--- config.mk ---
export PLATFORM = ihp-sg13g2
export DESIGN_NAME = mem_arbiter
export DESIGN_NICKNAME = d
export VERILOG_FILES = /design/src/rtl/mem_arbiter.sv
export SDC_FILE = /design/constraint.sdc
export NUM_CORES = 1
export LEC_CHECK = 0
export BUFFER_PORTS_ARGS = -buffer_cell sg13g2_buf_1
export CAP_MARGIN = 15
export CORE_ASPECT_RATIO = 0.6
export CORE_MARGIN = 20
export CORE_UTILIZATION = 45
export CTS_CLUSTER_DIAMETER = 60
export DETAILED_ROUTE_END_ITERATION = 16
export GPL_ROUTABILITY_DRIVEN = 0
export PLACE_DENSITY = 0.78
export REMOVE_ABC_BUFFERS = 1
export SLEW_MARGIN = 20
export SYNTH_ARGS = -nofsm -noshare
export SYNTH_HDL_FRONTEND = slang
export SYNTH_SLANG_ARGS = --single-unit
--- constraint.sdc ---
create_clock -name clk -period 1 [get_ports clk]
set_input_delay 0.1 -clock clk [delete_from_list [all_inputs] [get_ports clk]]
set_output_delay 0.1 -clock clk [all_outputs]
set_load 0.005 [all_outputs]
--- src/rtl/mem_arbiter.sv ---
// Arbitrates the shared CHIP-8 byte RAM between VGA scanout, CPU and GPU, one access per cycle.
// Optional VGA starvation guard is compiled in with `define MEM_ARB_STARVE_GUARD_EN.
module mem_arbiter #(
  parameter int ADDR_W       = 12,
  parameter int DATA_W       = 8,
  parameter int STARVE_LIMIT = 8
) (
  input  logic              clk,
  input  logic              reset,
  input  logic              cpu_req,
  input  logic              cpu_we,
  input  logic [ADDR_W-1:0] cpu_addr,
  input  logic [DATA_W-1:0] cpu_wdata,
  output logic [DATA_W-1:0] cpu_rdata,
  output logic              cpu_ack,
  input  logic              gpu_req,
  input  logic              gpu_we,
  input  logic [ADDR_W-1:0] gpu_addr,
  input  logic [DATA_W-1:0] gpu_wdata,
  output logic [DATA_W-1:0] gpu_rdata,
  output logic              gpu_ack,
  input  logic              vga_req,
  input  logic [ADDR_W-1:0] vga_addr,
  output logic [DATA_W-1:0] vga_rdata,
  output logic              vga_valid,
  output logic              mem_en,
  output logic              mem_we,
  output logic [ADDR_W-1:0] mem_addr,
  output logic [DATA_W-1:0] mem_wdata,
  input  logic [DATA_W-1:0] mem_rdata
);

  typedef enum logic [1:0] {
    OWN_NONE = 2'd0,
    OWN_CPU  = 2'd1,
    OWN_GPU  = 2'd2,
    OWN_VGA  = 2'd3
  } owner_e;

  // s1 owns the command currently on mem_*, s2 owns the access whose data is on mem_rdata
  owner_e              s1_owner_q, s1_owner_d;
  owner_e              s2_owner_q, s2_owner_d;
  owner_e              grant;

  logic                cpu_out_q, cpu_out_d;
  logic                gpu_out_q, gpu_out_d;
  logic                rr_gpu_first_q, rr_gpu_first_d;

  logic                mem_en_q, mem_en_d;
  logic                mem_we_q, mem_we_d;
  logic [ADDR_W-1:0]   mem_addr_q, mem_addr_d;
  logic [DATA_W-1:0]   mem_wdata_q, mem_wdata_d;

  logic                cpu_ack_q, cpu_ack_d;
  logic                gpu_ack_q, gpu_ack_d;
  logic                vga_valid_q, vga_valid_d;
  logic [DATA_W-1:0]   cpu_rdata_q, cpu_rdata_d;
  logic [DATA_W-1:0]   gpu_rdata_q, gpu_rdata_d;
  logic [DATA_W-1:0]   vga_rdata_q, vga_rdata_d;

  logic                cpu_done, gpu_done;
  logic                cpu_elig, gpu_elig;
  logic                rr_any, rr_pick_gpu;
  logic                vga_win;

`ifdef MEM_ARB_STARVE_GUARD_EN
  localparam int CNT_W = $clog2(STARVE_LIMIT + 1);
  logic [CNT_W-1:0]    starve_cnt_q, starve_cnt_d;
  logic                starve_force;
`else
  logic                unused_starve_cfg;
  assign unused_starve_cfg = (STARVE_LIMIT > 0);
`endif

  // A requester whose access completes at this edge may be granted again at this same edge.
  always_comb begin
    cpu_done    = (s2_owner_q == OWN_CPU);
    gpu_done    = (s2_owner_q == OWN_GPU);
    cpu_elig    = cpu_req && (!cpu_out_q || cpu_done);
    gpu_elig    = gpu_req && (!gpu_out_q || gpu_done);
    rr_any      = cpu_elig || gpu_elig;
    rr_pick_gpu = gpu_elig && (!cpu_elig || rr_gpu_first_q);
  end

`ifdef MEM_ARB_STARVE_GUARD_EN
  always_comb begin
    starve_force = (starve_cnt_q == CNT_W'(STARVE_LIMIT));
    vga_win      = vga_req && !(starve_force && rr_any);
  end
`else
  always_comb begin
    vga_win = vga_req;
  end
`endif

  always_comb begin
    grant = OWN_NONE;
    if (vga_win) begin
      grant = OWN_VGA;
    end else if (rr_any) begin
      grant = rr_pick_gpu ? OWN_GPU : OWN_CPU;
    end
  end

  // Command stage: address/data hold their last values while the bus is idle.
  always_comb begin
    mem_en_d    = (grant != OWN_NONE);
    mem_we_d    = 1'b0;
    mem_addr_d  = mem_addr_q;
    mem_wdata_d = mem_wdata_q;
    case (grant)
      OWN_CPU: begin
        mem_we_d    = cpu_we;
        mem_addr_d  = cpu_addr;
        mem_wdata_d = cpu_wdata;
      end
      OWN_GPU: begin
        mem_we_d    = gpu_we;
        mem_addr_d  = gpu_addr;
        mem_wdata_d = gpu_wdata;
      end
      OWN_VGA: begin
        mem_addr_d  = vga_addr;
      end
      default: begin
        mem_we_d    = 1'b0;
      end
    endcase
  end

  always_comb begin
    s1_owner_d     = grant;
    s2_owner_d     = s1_owner_q;

    cpu_out_d      = cpu_out_q;
    gpu_out_d      = gpu_out_q;
    if (cpu_done) cpu_out_d = 1'b0;
    if (gpu_done) gpu_out_d = 1'b0;
    if (grant == OWN_CPU) cpu_out_d = 1'b1;
    if (grant == OWN_GPU) gpu_out_d = 1'b1;

    rr_gpu_first_d = rr_gpu_first_q;
    if (grant == OWN_CPU) rr_gpu_first_d = 1'b1;
    if (grant == OWN_GPU) rr_gpu_first_d = 1'b0;
  end

  // Response stage: capture mem_rdata for whoever owned the access the RAM just performed.
  always_comb begin
    cpu_ack_d   = cpu_done;
    gpu_ack_d   = gpu_done;
    vga_valid_d = (s2_owner_q == OWN_VGA);
    cpu_rdata_d = cpu_done    ? mem_rdata : cpu_rdata_q;
    gpu_rdata_d = gpu_done    ? mem_rdata : gpu_rdata_q;
    vga_rdata_d = vga_valid_d ? mem_rdata : vga_rdata_q;
  end

`ifdef MEM_ARB_STARVE_GUARD_EN
  always_comb begin
    starve_cnt_d = starve_cnt_q;
    if (grant == OWN_CPU || grant == OWN_GPU || !rr_any) begin
      starve_cnt_d = '0;
    end else if (grant == OWN_VGA) begin
      starve_cnt_d = starve_cnt_q + 1'b1;
    end
  end

  always_ff @(posedge clk) begin
    if (reset) begin
      starve_cnt_q <= '0;
    end else begin
      starve_cnt_q <= starve_cnt_d;
    end
  end
`endif

  always_ff @(posedge clk) begin
    if (reset) begin
      s1_owner_q     <= OWN_NONE;
      s2_owner_q     <= OWN_NONE;
      cpu_out_q      <= 1'b0;
      gpu_out_q      <= 1'b0;
      rr_gpu_first_q <= 1'b0;
      mem_en_q       <= 1'b0;
      mem_we_q       <= 1'b0;
      mem_addr_q     <= '0;
      mem_wdata_q    <= '0;
      cpu_ack_q      <= 1'b0;
      gpu_ack_q      <= 1'b0;
      vga_valid_q    <= 1'b0;
      cpu_rdata_q    <= '0;
      gpu_rdata_q    <= '0;
      vga_rdata_q    <= '0;
    end else begin
      s1_owner_q     <= s1_owner_d;
      s2_owner_q     <= s2_owner_d;
      cpu_out_q      <= cpu_out_d;
      gpu_out_q      <= gpu_out_d;
      rr_gpu_first_q <= rr_gpu_first_d;
      mem_en_q       <= mem_en_d;
      mem_we_q       <= mem_we_d;
      mem_addr_q     <= mem_addr_d;
      mem_wdata_q    <= mem_wdata_d;
      cpu_ack_q      <= cpu_ack_d;
      gpu_ack_q      <= gpu_ack_d;
      vga_valid_q    <= vga_valid_d;
      cpu_rdata_q    <= cpu_rdata_d;
      gpu_rdata_q    <= gpu_rdata_d;
      vga_rdata_q    <= vga_rdata_d;
    end
  end

  assign mem_en    = mem_en_q;
  assign mem_we    = mem_we_q;
  assign mem_addr  = mem_addr_q;
  assign mem_wdata = mem_wdata_q;
  assign cpu_ack   = cpu_ack_q;
  assign gpu_ack   = gpu_ack_q;
  assign vga_valid = vga_valid_q;
  assign cpu_rdata = cpu_rdata_q;
  assign gpu_rdata = gpu_rdata_q;
  assign vga_rdata = vga_rdata_q;

endmodule

--- ihp-sg13g2_excerpts/config.mk ---
# From ihp-sg13g2/config.mk (excerpt)
# The design's config.mk overrides what is set with ?=.
export DONT_USE_CELLS += \
sg13g2_lgcp_1 \
sg13g2_sighold \
sg13g2_slgcp_1 \
sg13g2_dfrbp_2
export MIN_ROUTING_LAYER    ?= Metal2
export MAX_ROUTING_LAYER    ?= Metal5
--- ihp-sg13g2_excerpts/tech.lef ---
# From ihp-sg13g2/lef/sg13g2_tech.lef (excerpt)
LAYER Metal2
  TYPE ROUTING ;
  DIRECTION VERTICAL ;
  PITCH 0.48 ;
  WIDTH 0.20 ;
END Metal2
LAYER Metal3
  TYPE ROUTING ;
  DIRECTION HORIZONTAL ;
  PITCH 0.42 ;
  WIDTH 0.20 ;
END Metal3
LAYER Metal4
  TYPE ROUTING ;
  DIRECTION VERTICAL ;
  PITCH 0.48 ;
  WIDTH 0.20 ;
END Metal4
LAYER Metal5
  TYPE ROUTING ;
  DIRECTION HORIZONTAL ;
  PITCH 0.42 ;
  WIDTH 0.20 ;
END Metal5
# From ihp-sg13g2/lef/sg13g2_stdcell.lef (excerpt)
SITE CoreSite
  CLASS CORE ;
  SIZE 0.48 BY 3.78 ;
END CoreSite
--- ihp-sg13g2_excerpts/setRC.tcl ---
# From ihp-sg13g2/setRC.tcl (excerpt)
# Resistance in kohm and capacitance in pF, per um of wire. Final timing uses extracted values instead.
set_layer_rc -layer Metal2 -resistance 2.53519E-03 -capacitance 1.69121E-04
set_layer_rc -layer Metal3 -resistance 1.54329E-03 -capacitance 1.82832E-04
set_layer_rc -layer Metal4 -resistance 6.31424E-04 -capacitance 1.66454E-04
set_layer_rc -layer Metal5 -resistance 6.84051E-04 -capacitance 8.57431E-05
set_wire_rc -signal -resistance 2.07259E-03 -capacitance 1.73072E-04
set_wire_rc -clock -resistance 2.48603E-03 -capacitance 1.44812E-04
--- ihp-sg13g2_excerpts/cells.lib ---
/* An excerpt, not the whole library; the values are those that the flow read. It holds, for a
   selection of cell families, the type with the most instances after synthesis (run 1). It also
   covers part of the worst setup path after layout (run 1). Some of that path's arcs have their
   delay table, with only the index points near the path's slews and loads. Everything else is left
   out. */
/* ihp-sg13g2/lib/sg13g2_stdcell_typ_1p20V_25C.lib */
library (sg13g2_stdcell_typ_1p20V_25C) {
  delay_model : table_lookup;
  capacitive_load_unit (1,pf);
  leakage_power_unit : "1pW";
  time_unit : "1ns";
  voltage_unit : "1V";
  nom_temperature : 25;
  nom_voltage : 1.2;
  operating_conditions (sg13g2_stdcell_typ_1p20V_25C) {
    process : 1;
    temperature : 25;
    voltage : 1.2;
  }
  lu_table_template (TIMING_DELAY_7x7ds1) {
    variable_1 : input_net_transition;
    variable_2 : total_output_net_capacitance;
  }
  cell (sg13g2_a21oi_1) {
    area : 9.072;
    cell_leakage_power : 114.477;
    pin (Y) {
      direction : "output";
      function : "!((A1*A2)+B1)";
      max_capacitance : 0.3;
    }
    pin (A1) {
      direction : "input";
      capacitance : 0.00301392;
      rise_capacitance : 0.00298592;
      fall_capacitance : 0.00304192;
    }
    pin (A2) {
      direction : "input";
      capacitance : 0.00304949;
      rise_capacitance : 0.00309582;
      fall_capacitance : 0.00300316;
    }
    pin (B1) {
      direction : "input";
      capacitance : 0.00287829;
      rise_capacitance : 0.0029488;
      fall_capacitance : 0.00280779;
    }
  }
  cell (sg13g2_buf_8) {
    area : 23.5872;
    pin (X) {
      direction : "output";
      function : "A";
      max_capacitance : 2.4;
      timing () {
        related_pin : "A";
        timing_sense : positive_unate;
        timing_type : combinational;
        cell_fall (TIMING_DELAY_7x7ds1) {
          index_1 ("0.0186, 0.0966");
          index_2 ("0.001, 0.1872");
          values ( \
            "0.0630408, 0.128584", \
            "0.100198, 0.166951" \
          );
        }
      }
    }
    pin (A) {
      direction : "input";
      capacitance : 0.00856578;
      rise_capacitance : 0.00870885;
      fall_capacitance : 0.00842272;
    }
  }
  cell (sg13g2_dfrbpq_1) {
    area : 48.9888;
    cell_leakage_power : 510.516;
    pin (Q) {
      direction : "output";
      function : "IQ";
      max_capacitance : 0.3;
    }
    pin (CLK) {
      direction : "input";
      capacitance : 0.00276968;
      rise_capacitance : 0.00296935;
      fall_capacitance : 0.00253673;
    }
    pin (D) {
      direction : "input";
      capacitance : 0.00141962;
      rise_capacitance : 0.00140953;
      fall_capacitance : 0.00142972;
    }
    pin (RESET_B) {
      direction : "input";
      capacitance : 0.00508666;
      rise_capacitance : 0.00509659;
      fall_capacitance : 0.00507838;
    }
    ff (IQ,IQN) {
      clear : "RESET_B'";
      clocked_on : "CLK";
      next_state : "D";
    }
  }
  cell (sg13g2_dfrbpq_2) {
    area : 50.8032;
    pin (Q) {
      direction : "output";
      function : "IQ";
      max_capacitance : 0.6;
      timing () {
        related_pin : "CLK";
        timing_sense : non_unate;
        timing_type : rising_edge;
        cell_rise (TIMING_DELAY_7x7ds1) {
          index_1 ("0.0186, 0.0966");
          index_2 ("0.001, 0.0468");
          values ( \
            "0.167479, 0.239245", \
            "0.205028, 0.276785" \
          );
        }
      }
    }
    pin (CLK) {
      direction : "input";
      capacitance : 0.00277906;
      rise_capacitance : 0.00297907;
      fall_capacitance : 0.00254571;
    }
    pin (D) {
      direction : "input";
      capacitance : 0.00142328;
      rise_capacitance : 0.00141333;
      fall_capacitance : 0.00143324;
    }
    pin (RESET_B) {
      direction : "input";
      capacitance : 0.00513072;
      rise_capacitance : 0.00514108;
      fall_capacitance : 0.00512209;
    }
    ff (IQ,IQN) {
      clear : "RESET_B'";
      clocked_on : "CLK";
      next_state : "D";
    }
  }
  cell (sg13g2_nand2_1) {
    area : 7.2576;
    cell_leakage_power : 81.2456;
    pin (Y) {
      direction : "output";
      function : "!(A*B)";
      max_capacitance : 0.3;
    }
    pin (A) {
      direction : "input";
      capacitance : 0.00288593;
      rise_capacitance : 0.00292764;
      fall_capacitance : 0.00284422;
    }
    pin (B) {
      direction : "input";
      capacitance : 0.00297812;
      rise_capacitance : 0.00309603;
      fall_capacitance : 0.0028602;
    }
  }
  cell (sg13g2_nor3_2) {
    area : 16.3296;
    pin (Y) {
      direction : "output";
      function : "!(A+B+C)";
      max_capacitance : 0.6;
      timing () {
        related_pin : "B";
        timing_sense : negative_unate;
        timing_type : combinational;
        cell_fall (TIMING_DELAY_7x7ds1) {
          index_1 ("0.0966, 0.174, 0.3294");
          index_2 ("0.001, 0.0468");
          values ( \
            "0.0530125, 0.125909", \
            "0.0680966, 0.161696", \
            "0.0881933, 0.215769" \
          );
        }
      }
    }
    pin (A) {
      direction : "input";
      capacitance : 0.00575969;
      rise_capacitance : 0.00569391;
      fall_capacitance : 0.00582547;
    }
    pin (B) {
      direction : "input";
      capacitance : 0.0057518;
      rise_capacitance : 0.00575015;
      fall_capacitance : 0.00575344;
    }
    pin (C) {
      direction : "input";
      capacitance : 0.00557185;
      rise_capacitance : 0.00574315;
      fall_capacitance : 0.00540054;
    }
  }
  cell (sg13g2_o21ai_1) {
    area : 9.072;
    cell_leakage_power : 126.64;
    pin (Y) {
      direction : "output";
      function : "!((A1+A2)*B1)";
      max_capacitance : 0.3;
      timing () {
        related_pin : "A1";
        timing_sense : negative_unate;
        timing_type : combinational;
        cell_rise (TIMING_DELAY_7x7ds1) {
          index_1 ("0.0186, 0.0966, 0.174");
          index_2 ("0.001, 0.0234, 0.039");
          values ( \
            "0.0668415, 0.223627, 0.330984", \
            "0.0953483, 0.256032, 0.363672", \
            "0.113884, 0.283765, 0.391799" \
          );
        }
      }
    }
    pin (A1) {
      direction : "input";
      capacitance : 0.00337155;
      rise_capacitance : 0.00346418;
      fall_capacitance : 0.00327892;
    }
    pin (A2) {
      direction : "input";
      capacitance : 0.0033406;
      rise_capacitance : 0.00352754;
      fall_capacitance : 0.00315366;
    }
    pin (B1) {
      direction : "input";
      capacitance : 0.00320963;
      rise_capacitance : 0.00329962;
      fall_capacitance : 0.00311964;
    }
  }
}
# Word level (Yosys, flattened, before mapping)
# Index checks and enable logic that the tools add are counted.
# W data, S select, Z words.
# classes
n_mux,10
eq_ne,6
reduce_logical,16
# op_table
operator,count
$pmux W12 S3,1
$pmux W8 S2,1
$eq A2 B2 Y1 const B,4
$reduce_bool A2 Y1,4
$mux W2,3
$eq A2 B1 Y1 const B,2
$logic_or A1 B1 Y1,4
$mux W1,4
$logic_and A1 B1 Y1,3
$logic_not A1 Y1,3
$reduce_bool A3 Y1,1
$pmux W1 S2,1
$reduce_or A2 Y1,1
# totals
register_bits,56
input_bits,67
output_inout_bits,49
elab_cells,47

# Depth between registers and ports, before layout
# Gate-level depths: netlist (run 1).
# logic_depth
word_depth,11
ltp_mapped,8
ltp_nobuf,5

# Worst setup path after synthesis (run 1)
# OpenSTA, ideal clock, no wires.
# synth_path
kind,register -> register
startpoint,register s2_owner_q[1]
endpoint,"register mem_addr_q[0], in the netlist mem_addr[0]"
period_less_slack_ps,1026
arrival_ps,901
setup_ps,125
required_ps,875
n_path_buf,2
path_slack_ps,-26
stages_incl_launch_ff,8
path_cell_list,dfrbpq_1 nor2b_1 buf_4 o21ai_1 nand3_1 buf_4 o21ai_1 a21oi_1
# synth_via
elab_chain_cells,11
word_cells_on_any_way,18
cone_classes,eq/ne: 5; mux: 4; reduce/logical: 9
# synth_rtl
element,line_no,text
from (decl),42,"owner_e s2_owner_q, s2_owner_d;"
from (signal assigned),195,s2_owner_q <= s2_owner_d;
$eq A2 B1 Y1,77,cpu_done = (s2_owner_q == OWN_CPU);
$logic_or A1 B1 Y1,79,cpu_elig = cpu_req && (!cpu_out_q || cpu_done);
$logic_and A1 B1 Y1,79,
$logic_not A1 Y1,82,rr_pick_gpu = gpu_elig && (!cpu_elig || rr_gpu_first_q);
$logic_or A1 B1 Y1,82,
$logic_and A1 B1 Y1,82,
$mux W2,101,grant = rr_pick_gpu ? OWN_GPU : OWN_CPU;
$mux W2 (*),100,end else if (rr_any) begin
$mux W2 (*),98,if (vga_win) begin
$eq A2 B2 Y1 or $eq A2 B1 Y1 (tied branches),111,case (grant)
$pmux W12 S3 or $reduce_bool A3 Y1 (tied branches),-,
to (signal assigned),201,mem_addr_q <= mem_addr_d;
to (decl),51,"logic [ADDR_W-1:0] mem_addr_q, mem_addr_d;"
# Every way passes the cells marked *; elsewhere a longest branch is shown, timed or not.
# A chain may end at the register's enable or synchronous reset.

# Worst setup path in the final report (run 1)
# layout_path
startpoint,register s2_owner_q[1]
endpoint,"register mem_addr_q[10], in the netlist mem_addr[10]"
# The elaborated chain is that of the path after synthesis.

# Use of the excerpt's cells after synthesis (run 1)
# synth_cells_by_type
lib_cell,count,area_um2
nand2_1,59,428.2
dfrbpq_1,56,2743.4
a21oi_1,47,426.4
o21ai_1,32,290.3
other types (18),101,965.2
all cells,295,4853.4

# Slew, load and delay along the final worst setup path (run 1)
# Loads are pin plus wire capacitance. Wire resistance can move a delay away from a plain table lookup.
# layout_path_start
kind,register -> register
launch_clk_at_ns,0.2276
# layout_arcs
lib_cell,arc,edges,input_wire_delay_ns,in_slew_ns,fanout,load_pF,cell_delay_ns
dfrbpq_2,CLK -> Q,rise -> rise,0.0000,0.0497,4,0.0162,0.2062
buf_1,A -> X,rise -> rise,0.0001,0.0458,1,0.0089,0.0844
nor2b_2,A -> Y,rise -> fall,0.0001,0.0454,3,0.0110,0.0409
o21ai_1,A1 -> Y,fall -> rise,0.0001,0.0342,2,0.0098,0.1348
nand3_1,C -> Y,rise -> fall,0.0001,0.1298,1,0.0054,0.1185
buf_2,A -> X,fall -> fall,0.0000,0.0908,3,0.0238,0.1255
buf_8,A -> X,fall -> fall,0.0006,0.0496,8,0.0434,0.0924
o21ai_1,A1 -> Y,fall -> rise,0.0011,0.0316,1,0.0092,0.1295
nor3_2,B -> Y,rise -> fall,0.0001,0.1232,1,0.0020,0.0599
# layout_path_end
arrival_ns,1.2220
required_ns,1.1139
path_slack_ns,-0.1080

==> results.toml, run 1 <==
[finish]
final_nets = 582
register_area_um2 = 2750
multi_input_area_um2 = 1950
drive_gt1_frac = 0.107
fill_cells = 527
area.growth.synth_to_final_pct = 37.7
antennaDiodeCount = 0

[die]
rows = 20
fp.dieH_um = 120
die_width_um = 174
core_area_um2 = 10100
die_area_um2 = 21000
tap_cells = 0
io_pins = 116
initial_core_util = 0.481

[critical_path]
crit_top_cell = "o21ai_1"
crit_chain = "buf_1 -> nor2b_2 -> o21ai_1 -> nand3_1 -> buf_2 -> buf_8 -> o21ai_1 -> nor3_2"
endpoint_kind = "register"
crit_slowest_cell = "dfrbpq_2"
r2r_start = "s2_owner_q[1]"
startpoint = "s2_owner_q[1]"
cp_top_family = "buffers and inverters"
crit_type = "reg2reg"
critical_path_buf_inv_count = 3
cp-start-kind = "register"
critical_path.max_stage_delay_ps = 210
worst_ep_arrival_time_ps = 1220
worstPathMaxFanout = 8
cp_data_required_time_ps = 1110

[yosys]
synth.top_cell.area_share = 0.565
synth_cell_types = 22
avgSynthCellArea_um2 = 16.5
synth_area_leader_cell = "dfrbpq_1"
synth_commonest_cells = "nand2_1 (59), dfrbpq_1 (56), a21oi_1 (47)"
synth_flop_cell = "dfrbpq_1"
yosys_warnings = 1
syn-instance-count = 295
ys_seq_area_frac = 0.565
yosys-top-cells-area = "dfrbpq_1 (57%), nand2_1 (8.8%), a21oi_1 (8.8%), o21ai_1 (6.0%), nor2_1 (3.9%)"
syn_area_um2 = 4850
yosys_register_bits = 56
synthMostInstantiatedCell = "nand2_1"

[sta]
setup_viol_count_final = 21
worstMarginPinSlew_ps = 216
rsz0062_at_grt = "yes"
min_period_over_period = 1.11
drv_fanout = 0
period_needed_ps = 1110
slew_headroom = 0.914
finalHoldViolCount = 0
postLayoutSetupSlackWorst_ps = -108
max_freq_ghz = 0.902
hold_slack_ps = 44.2
clock_skew_ps = 4.18
drv_slew = 0

[clocking]
path_clk_slew_ps = 50
cts.sinks = 56
clockBufferDepth = 2
clk_latency_ps = 230
ctsHoldBuffers = 0
cts_tree = "built"
root_buffer = "buf_4"
htreeDepth = 3
cts_made_buffers = 9

[global_routing]
grt_pass1_vias = 2824
overflow = 0
antenna_found_initial = 0
metal2_usage = 0.195
grt_max_degree = 9
grt_pass1_wl_um = 18300
grtUsagemetal3 = 0.122
grt.busiest_layer = "Metal2"
grtUsageTotal = 0.0768
use_metal4 = 0

[pwr]
ir_worst_vdd_mv = 14.6
p_leak_nw = 244
p_per_area_nw_per_um2 = 674
power.total_mw = 4.51

[route]
drt-vias-per-instance = 5.14
wl_per_cell_um = 23.1
via_count = 2638
drt_iter0_markers = 70
ant_nets = 0
first_pass_iters = 4
drc = 0
routed_wl_um = 11800

[run_status]
violations = "negative setup slack"
status = "finished, violations left"

[hold_path]
hold_start = "gpu_wdata[4]"
hold_class = "in2reg"

[run]
max_cap_violations = 0

[placed_design]
io_buffers = 115
pre_cts_ws_ps = -135
hpwl_um = 9730
==> power by group <==
| group | internal (mW) | switching (mW) |
|---|---|---|
| Sequential | 3.17 | 0.0404 |
| Combinational | 0.234 | 0.290 |
| Clock | 0.332 | 0.444 |
==> worst paths after layout <==
check | to | slack, ps | cells past startpoint
setup reg to reg | mem_addr[10] | -110 | 8
hold reg to reg | s2_owner_q[0] | 270 | 1
setup / recovery | mem_addr[10] | -110 | 8
hold / removal | mem_wdata[4] | 40 | 3
==> cells in the final DEF, fill, tap and decap left out, drive strengths merged <==
cell / netlist / final
a21oi: 48 / 48
a221oi: 6 / 6
a22oi: 2 / 2
and2: 3 / 3
and3: 1 / 1
buf: 20 / 183
dfrbpq: 56 / 56
inv: 6 / 6
mux2: 7 / 7
nand2: 60 / 60
nand2b: 2 / 2
nand3: 2 / 2
nand3b: 1 / 1
nor2: 26 / 26
nor2b: 5 / 5
nor3: 17 / 17
o21ai: 32 / 32
tiehi: 1 / 56
==> area by class of cell <==
class,count,area share
Sequential cell,56,0.411
Multi-Input combinational cell,212,0.292
Timing Repair Buffer,174,0.212
Tie cell,56,0.0608
Clock buffer,9,0.0195
Inverter,6,0.00489
==> per-layer routing <==
layer | wire length [µm] | vias up
Metal5 | 0 | -
Metal4 | 145 | 0
Metal3 | 5210 | 42
Metal2 | 6480 | 1169
Metal1 | - | 1427
==> state kept, by name, indices dropped and copies added (netlist names), 2 cells and up <==
| name | flops |
|---|---|
| mem_wdata | 8 |
| s1_owner_q | 2 |
| vga_rdata | 8 |
| cpu_rdata | 8 |
| mem_addr | 12 |
| gpu_rdata | 8 |
| s2_owner_q | 2 |
==> worst register-to-register path: stages, from the launching register on <==
cell and delay (ps):
dfrbpq_2 210, buf_1 80, nor2b_2 40, o21ai_1 130, nand3_1 120, buf_2 130, buf_8 90, o21ai_1 130
nor3_2 60
==> per-stage QoR <==
step	TNS, ps	area, µm²	utilization	cells
4_1_cts	-320	6610	0.655	511
5_1_grt	-2510	6680	0.663	513
3_3_place_gp	-37.9	6360	0.630	493
6_report	-1180	6680	0.663	513
3_5_place_dp	-1450	6360	0.630	493
2_1_floorplan	-4850	5070	-	330
==> logic make-up after synthesis <==
group           count (synthesis)  share of synthesized area
buf+inv                        26                     0.0452
flops                          56                      0.565
simple gates                  117                      0.189
compound gates                 88                      0.173
other cells                     1                    0.00150
mux                             7                     0.0262
==> what timing repair did <==
action                     CTS  global route
gates resized for setup     15            17
setup endpoints to repair   24            35
cloned                       0             0
setup buffers                9             2
pin swaps                   13            15
(Power assumes the default switching activity.)
==> inputs of run 2 (changes only) <==
--- a/config.mk
+++ b/config.mk
@@ -15,6 +15,7 @@
 export GPL_ROUTABILITY_DRIVEN = 0
 export PLACE_DENSITY = 0.78
 export REMOVE_ABC_BUFFERS = 1
+export SKIP_CTS_REPAIR_TIMING = 1
 export SLEW_MARGIN = 20
 export SYNTH_ARGS = -nofsm -noshare
 export SYNTH_HDL_FRONTEND = slang
==> run 2 against run 1 <==
Against the previous run: the run still ends with negative setup slack unresolved; via count increased by 0.34%; final cell count unchanged; worst setup slack improved by 23 ps; wire length decreased by 0.19%; register-to-register slack improved by 20 ps; count of clock-buffer cells in the layout unchanged; flip-flop and latch count unchanged; maximum frequency increased by 2.1%; critical path depth increased by 1; combinational power increased by 2%; hold slack got worse by 5.7 ps; largest cell class unchanged.
==> results.toml, run 2 (synthesized netlist as in run 1, its figures left out) <==
[sta]
finalHoldViolCount = 0
period_needed_ps = 1090
drv_fanout = 0
min_period_over_period = 1.09
slew_headroom = 0.913
clock_skew_ps = 4.65
worstMarginPinSlew_ps = 219
drv_slew = 0
finalSetupTns_ps = -926
rsz0062_at_grt = "yes"
max_freq_ghz = 0.921
setup_viol_count_final = 22
postLayoutSetupSlackWorst_ps = -85.3
hold_slack_ps = 38.6

[die]
die_area_um2 = 21000
rows = 20
initial_core_util = 0.481
io_pins = 116
core_area_um2 = 10100
tap_cells = 0
die_width_um = 174
fp.dieH_um = 120

[finish]
antennaDiodeCount = 0
final_nets = 582
fill_cells = 518
largest_reg_flops = 12
layout_commonest_cell = "buf_1"
final_cell_mix = "buf_1 (150), nand2_1 (57), tiehi (56)"
drive_gt1_frac = 0.119
area.growth.synth_to_final_pct = 38.5
design_area_um2 = 6720

[route]
ant_nets = 0
routed_wl_um = 11800
drt-vias-per-instance = 5.16
wl_per_cell_um = 23.0
drt_iter0_markers = 66
via_count = 2647
first_pass_iters = 4
drc = 0

[global_routing]
grt_pass1_wl_um = 17800
grtUsageTotal = 0.0748
overflow = 0
grt_max_degree = 9
grt_pass1_vias = 2772
antenna_found_initial = 0

[hold_path]
hold_start = "gpu_wdata[6]"
hold_class = "in2reg"

[clocking]
root_buffer = "buf_4"
cts_made_buffers = 9
cts_tree = "built"
path_clk_slew_ps = 50
htreeDepth = 3
clockBufferDepth = 2
cts.sinks = 56
clk_latency_ps = 230

[pwr]
p_leak_nw = 243
ir_worst_vdd_mv = 15.4
clkPwrFrac = 0.172
seq_power_share = 0.709
p_int_mw = 3.74
p_per_area_nw_per_um2 = 672
p_sw_frac = 0.173
p_comb_frac = 0.118
p_switching_mw = 0.784

[placed_design]
hpwl_um = 9730
pre_cts_ws_ps = -135
io_buffers = 115
placement.cell_area_um2 = 6360

[run_status]
status = "finished, violations left"
violations = "negative setup slack"

[critical_path]
r2r_start = "s2_owner_q[1]"
worstPathMaxFanout = 6
cp-start-kind = "register"
crit_type = "reg2reg"
worst_ep_arrival_time_ps = 1190
endpoint_kind = "register"
cp_data_required_time_ps = 1110
startpoint = "s2_owner_q[1]"

[run]
max_cap_violations = 0
run 2: layer usage:
layer   track usage  vias up  wire [µm]
Metal1            -     1431          -
Metal2        0.186     1172       6370
Metal3        0.121       44       5240
Metal4            0        0        207
Metal5            0        -          0
run 2: worst max-delay path, stage by stage, from the launching register on:
cell and delay, ps:
dfrbpq_2 200, buf_2 80, nand2b_1 80, buf_2 110, buf_8 80, buf_1 70, a221oi_1 130, a21oi_1 90
o21ai_1 50, a21oi_1 70
run 2: per-stage QoR:
stage               power (mW)   util  cells
finish                    4.52  0.667    513
global route              4.69  0.667    513
CTS                       4.50  0.643    502
detailed placement        3.73  0.630    493
global placement          3.72  0.630    493
floorplan                 3.44      -    330
run 2: power by group through the flow:
stage | clock, mW | sequential [mW] | combinational, mW
6_report | 0.780 | 3.21 | 0.534
5_1_grt | 0.880 | 3.21 | 0.594
4_1_cts | 0.812 | 3.20 | 0.485
3_5_place_dp | 0 | 3.25 | 0.483
3_3_place_gp | 0 | 3.24 | 0.474
2_1_floorplan | 0 | 3.24 | 0.200
run 2: area by class of cell:
cell class,instances,area [µm²],share of cell area
Tie cell,56,406,0.0604
Sequential cell,56,2750,0.409
Clock buffer,9,131,0.0194
Timing Repair Buffer,174,1420,0.212
Multi-Input combinational cell,212,1980,0.295
Inverter,6,32.7,0.00486
run 2: final timing paths:
| kind | to | slack [ps] | depth (start not counted) |
|---|---|---|---|
| setup reg to reg | mem_addr[4] | -90 | 9 |
| hold reg to reg | s2_owner_q[0] | 270 | 1 |
| setup / recovery | mem_addr[4] | -90 | 9 |
| hold / removal | mem_wdata[6] | 40 | 3 |
==> inputs of run 3 (changes only) <==
--- a/config.mk
+++ b/config.mk
@@ -16,6 +16,7 @@
 export PLACE_DENSITY = 0.78
 export REMOVE_ABC_BUFFERS = 1
 export SKIP_CTS_REPAIR_TIMING = 1
+export SKIP_LAST_GASP = 1
 export SLEW_MARGIN = 20
 export SYNTH_ARGS = -nofsm -noshare
 export SYNTH_HDL_FRONTEND = slang
==> constraint.sdc (replaced) <==
create_clock -name clk -period 0.85 [get_ports clk]
set_input_delay 0.085 -clock clk [delete_from_list [all_inputs] [get_ports clk]]
set_output_delay 0.085 -clock clk [all_outputs]
set_load 0.01 [all_outputs]
==> run 3 against run 2 <==
Against the previous run: the run still ends with negative setup slack unresolved; register-to-register slack worse by 130 ps; largest power group unchanged; combinational power is 21% higher; count of clock-buffer cells in the layout stayed put; critical path depth is 3 lower; power is 18% higher; maximum frequency is 1.7% higher; highest routed layer unchanged; sequential share of layout area is 0.20 points higher; core utilization is 0.29 points lower.
==> results.toml, run 3 (synthesized netlist as in run 1, its figures left out) <==
[clocking]
root_buffer = "buf_4"
htreeDepth = 3
cts_made_buffers = 9
clockBufferDepth = 2
clk_latency_ps = 240
cts.sinks = 56
cts_tree = "built"
path_clk_slew_ps = 50

[sta]
slew_headroom = 0.917
setup_viol_count_final = 30
min_period_over_period = 1.26
period_needed_ps = 1070
rsz0062_at_grt = "yes"
finalHoldViolCount = 0
clock_skew_ps = 4.02
postLayoutSetupSlackWorst_ps = -218
max_freq_ghz = 0.937
worstMarginPinSlew_ps = 207
hold_slack_ps = 16.1
drv_slew = 0
drv_fanout = 0

[pwr]
ir_worst_vdd_mv = 10.2
p_leak_nw = 244
p_per_area_nw_per_um2 = 800

[run_status]
violations = "negative setup slack"
status = "finished, violations left"

[route]
routed_wl_um = 12200
drt_iter0_markers = 109
ant_nets = 0
wl_metal2_um = 6680
drt-vias-per-instance = 5.09
via_count = 2598
drc = 0
metal3RoutedLength_um = 5380
wl_per_cell_um = 24.0
dr_wl_metal4_um = 175
first_pass_iters = 4

[finish]
final_cell_mix = "buf_1 (146), nand2_1 (58), tiehi (56)"
layout_commonest_cell = "buf_1"
stdcell_count = 510
largest_reg_flops = 12
final_nets = 579
area.growth.synth_to_final_pct = 37.9
antennaDiodeCount = 0
drive_gt1_frac = 0.0961

[critical_path]
cp_top_family = "simple AND/OR/NAND/NOR gates"
crit_chain = "nor2b_2 -> o21ai_1 -> nand3_1 -> buf_4 -> o21ai_1 -> nor3_1"
critical_path_buf_inv_count = 1
crit_type = "reg2reg"
worst_ep_arrival_time_ps = 1190
crit_top_cell = "o21ai_1"
endpoint_kind = "register"
worstReg2RegEnd = "mem_addr[10]"
crit_slowest_cell = "dfrbpq_2"
critical_path.max_stage_delay_ps = 210
r2r_slack_ps = -220
cp-start-kind = "register"
worst_r2r_path_depth = 6
worstPathMaxFanout = 8
r2r_start = "s2_owner_q[1]"
cp_data_required_time_ps = 970

[global_routing]
grt_max_degree = 9
grtUsageTotal = 0.0781
grt_pass1_vias = 2831
antenna_found_initial = 0
overflow = 0
grt_pass1_wl_um = 18400

[hold_path]
hold_start = "vga_addr[11]"
hold_class = "in2reg"
holdPathEnd = "mem_addr[11]"
min_delay_path_depth = 3

[run]
max_cap_violations = 0

[die]
fp.dieH_um = 120
initial_core_util = 0.481
core_area_um2 = 10100
io_pins = 116
tap_cells = 0
die_area_um2 = 21000
die_width_um = 174
rows = 20

[placed_design]
io_buffers = 115
hpwl_um = 10300
placed_cells = 496
## run 3: cell count changes in the layout (fill, tap and decap cells not counted), sizes merged
cell,delta
buf,-5
dlygate4sd3,+2
## run 3: where the power goes
part / switching, mW / internal [mW] / total (mW)
Clock: 0.543 / 0.391 / 0.934
Sequential: 0.0485 / 3.72 / 3.77
Combinational: 0.365 / 0.282 / 0.647
Total: 0.956 / 4.40 / 5.35
## run 3: layout make-up
class                           instances  area [µm²]
Multi-Input combinational cell        212        1930
Timing Repair Buffer                  171        1440
Sequential cell                        56        2750
Inverter                                6        32.7
Fill cell                             526        3390
Clock buffer                            9         131
Tie cell                               56         406
## run 3: per-layer routing
metal	up-vias	GRT usage	share of wire
Metal5	-	0	0
Metal4	0	0	0.014
Metal3	31	0.127	0.44
Metal2	1144	0.194	0.55
Metal1	1423	-	-
## run 3: worst max-delay path by stage
stage | end | cells after the start | from | slack [ps]
2_1_floorplan | mem_wdata[0] | 5 | s2_owner_q[0] | -440
3_3_place_gp | mem_addr[10] | 6 | s2_owner_q[0] | -140
3_5_place_dp | mem_addr[10] | 6 | s2_owner_q[1] | -230
4_1_cts | mem_addr[10] | 6 | s2_owner_q[1] | -250
5_1_grt | mem_addr[10] | 6 | s2_owner_q[1] | -280
6_report | mem_addr[10] | 6 | s2_owner_q[1] | -220
## run 3: through the flow
stage	setup slack, ps	power [mW]	setup TNS, ps	utilization	area (µm²)
2_1_floorplan	-444	4.07	-8610	-	5070
3_3_place_gp	-143	4.41	-3090	0.637	6420
3_5_place_dp	-228	4.43	-4950	0.637	6420
4_1_cts	-250	5.35	-5760	0.650	6550
5_1_grt	-284	5.54	-6680	0.664	6700
6_report	-218	5.35	-4210	0.664	6700
## run 3: tightest hold or removal path: stages
cell and delay (ps):
buf_1 50, nand2_1 40, a21oi_1 50
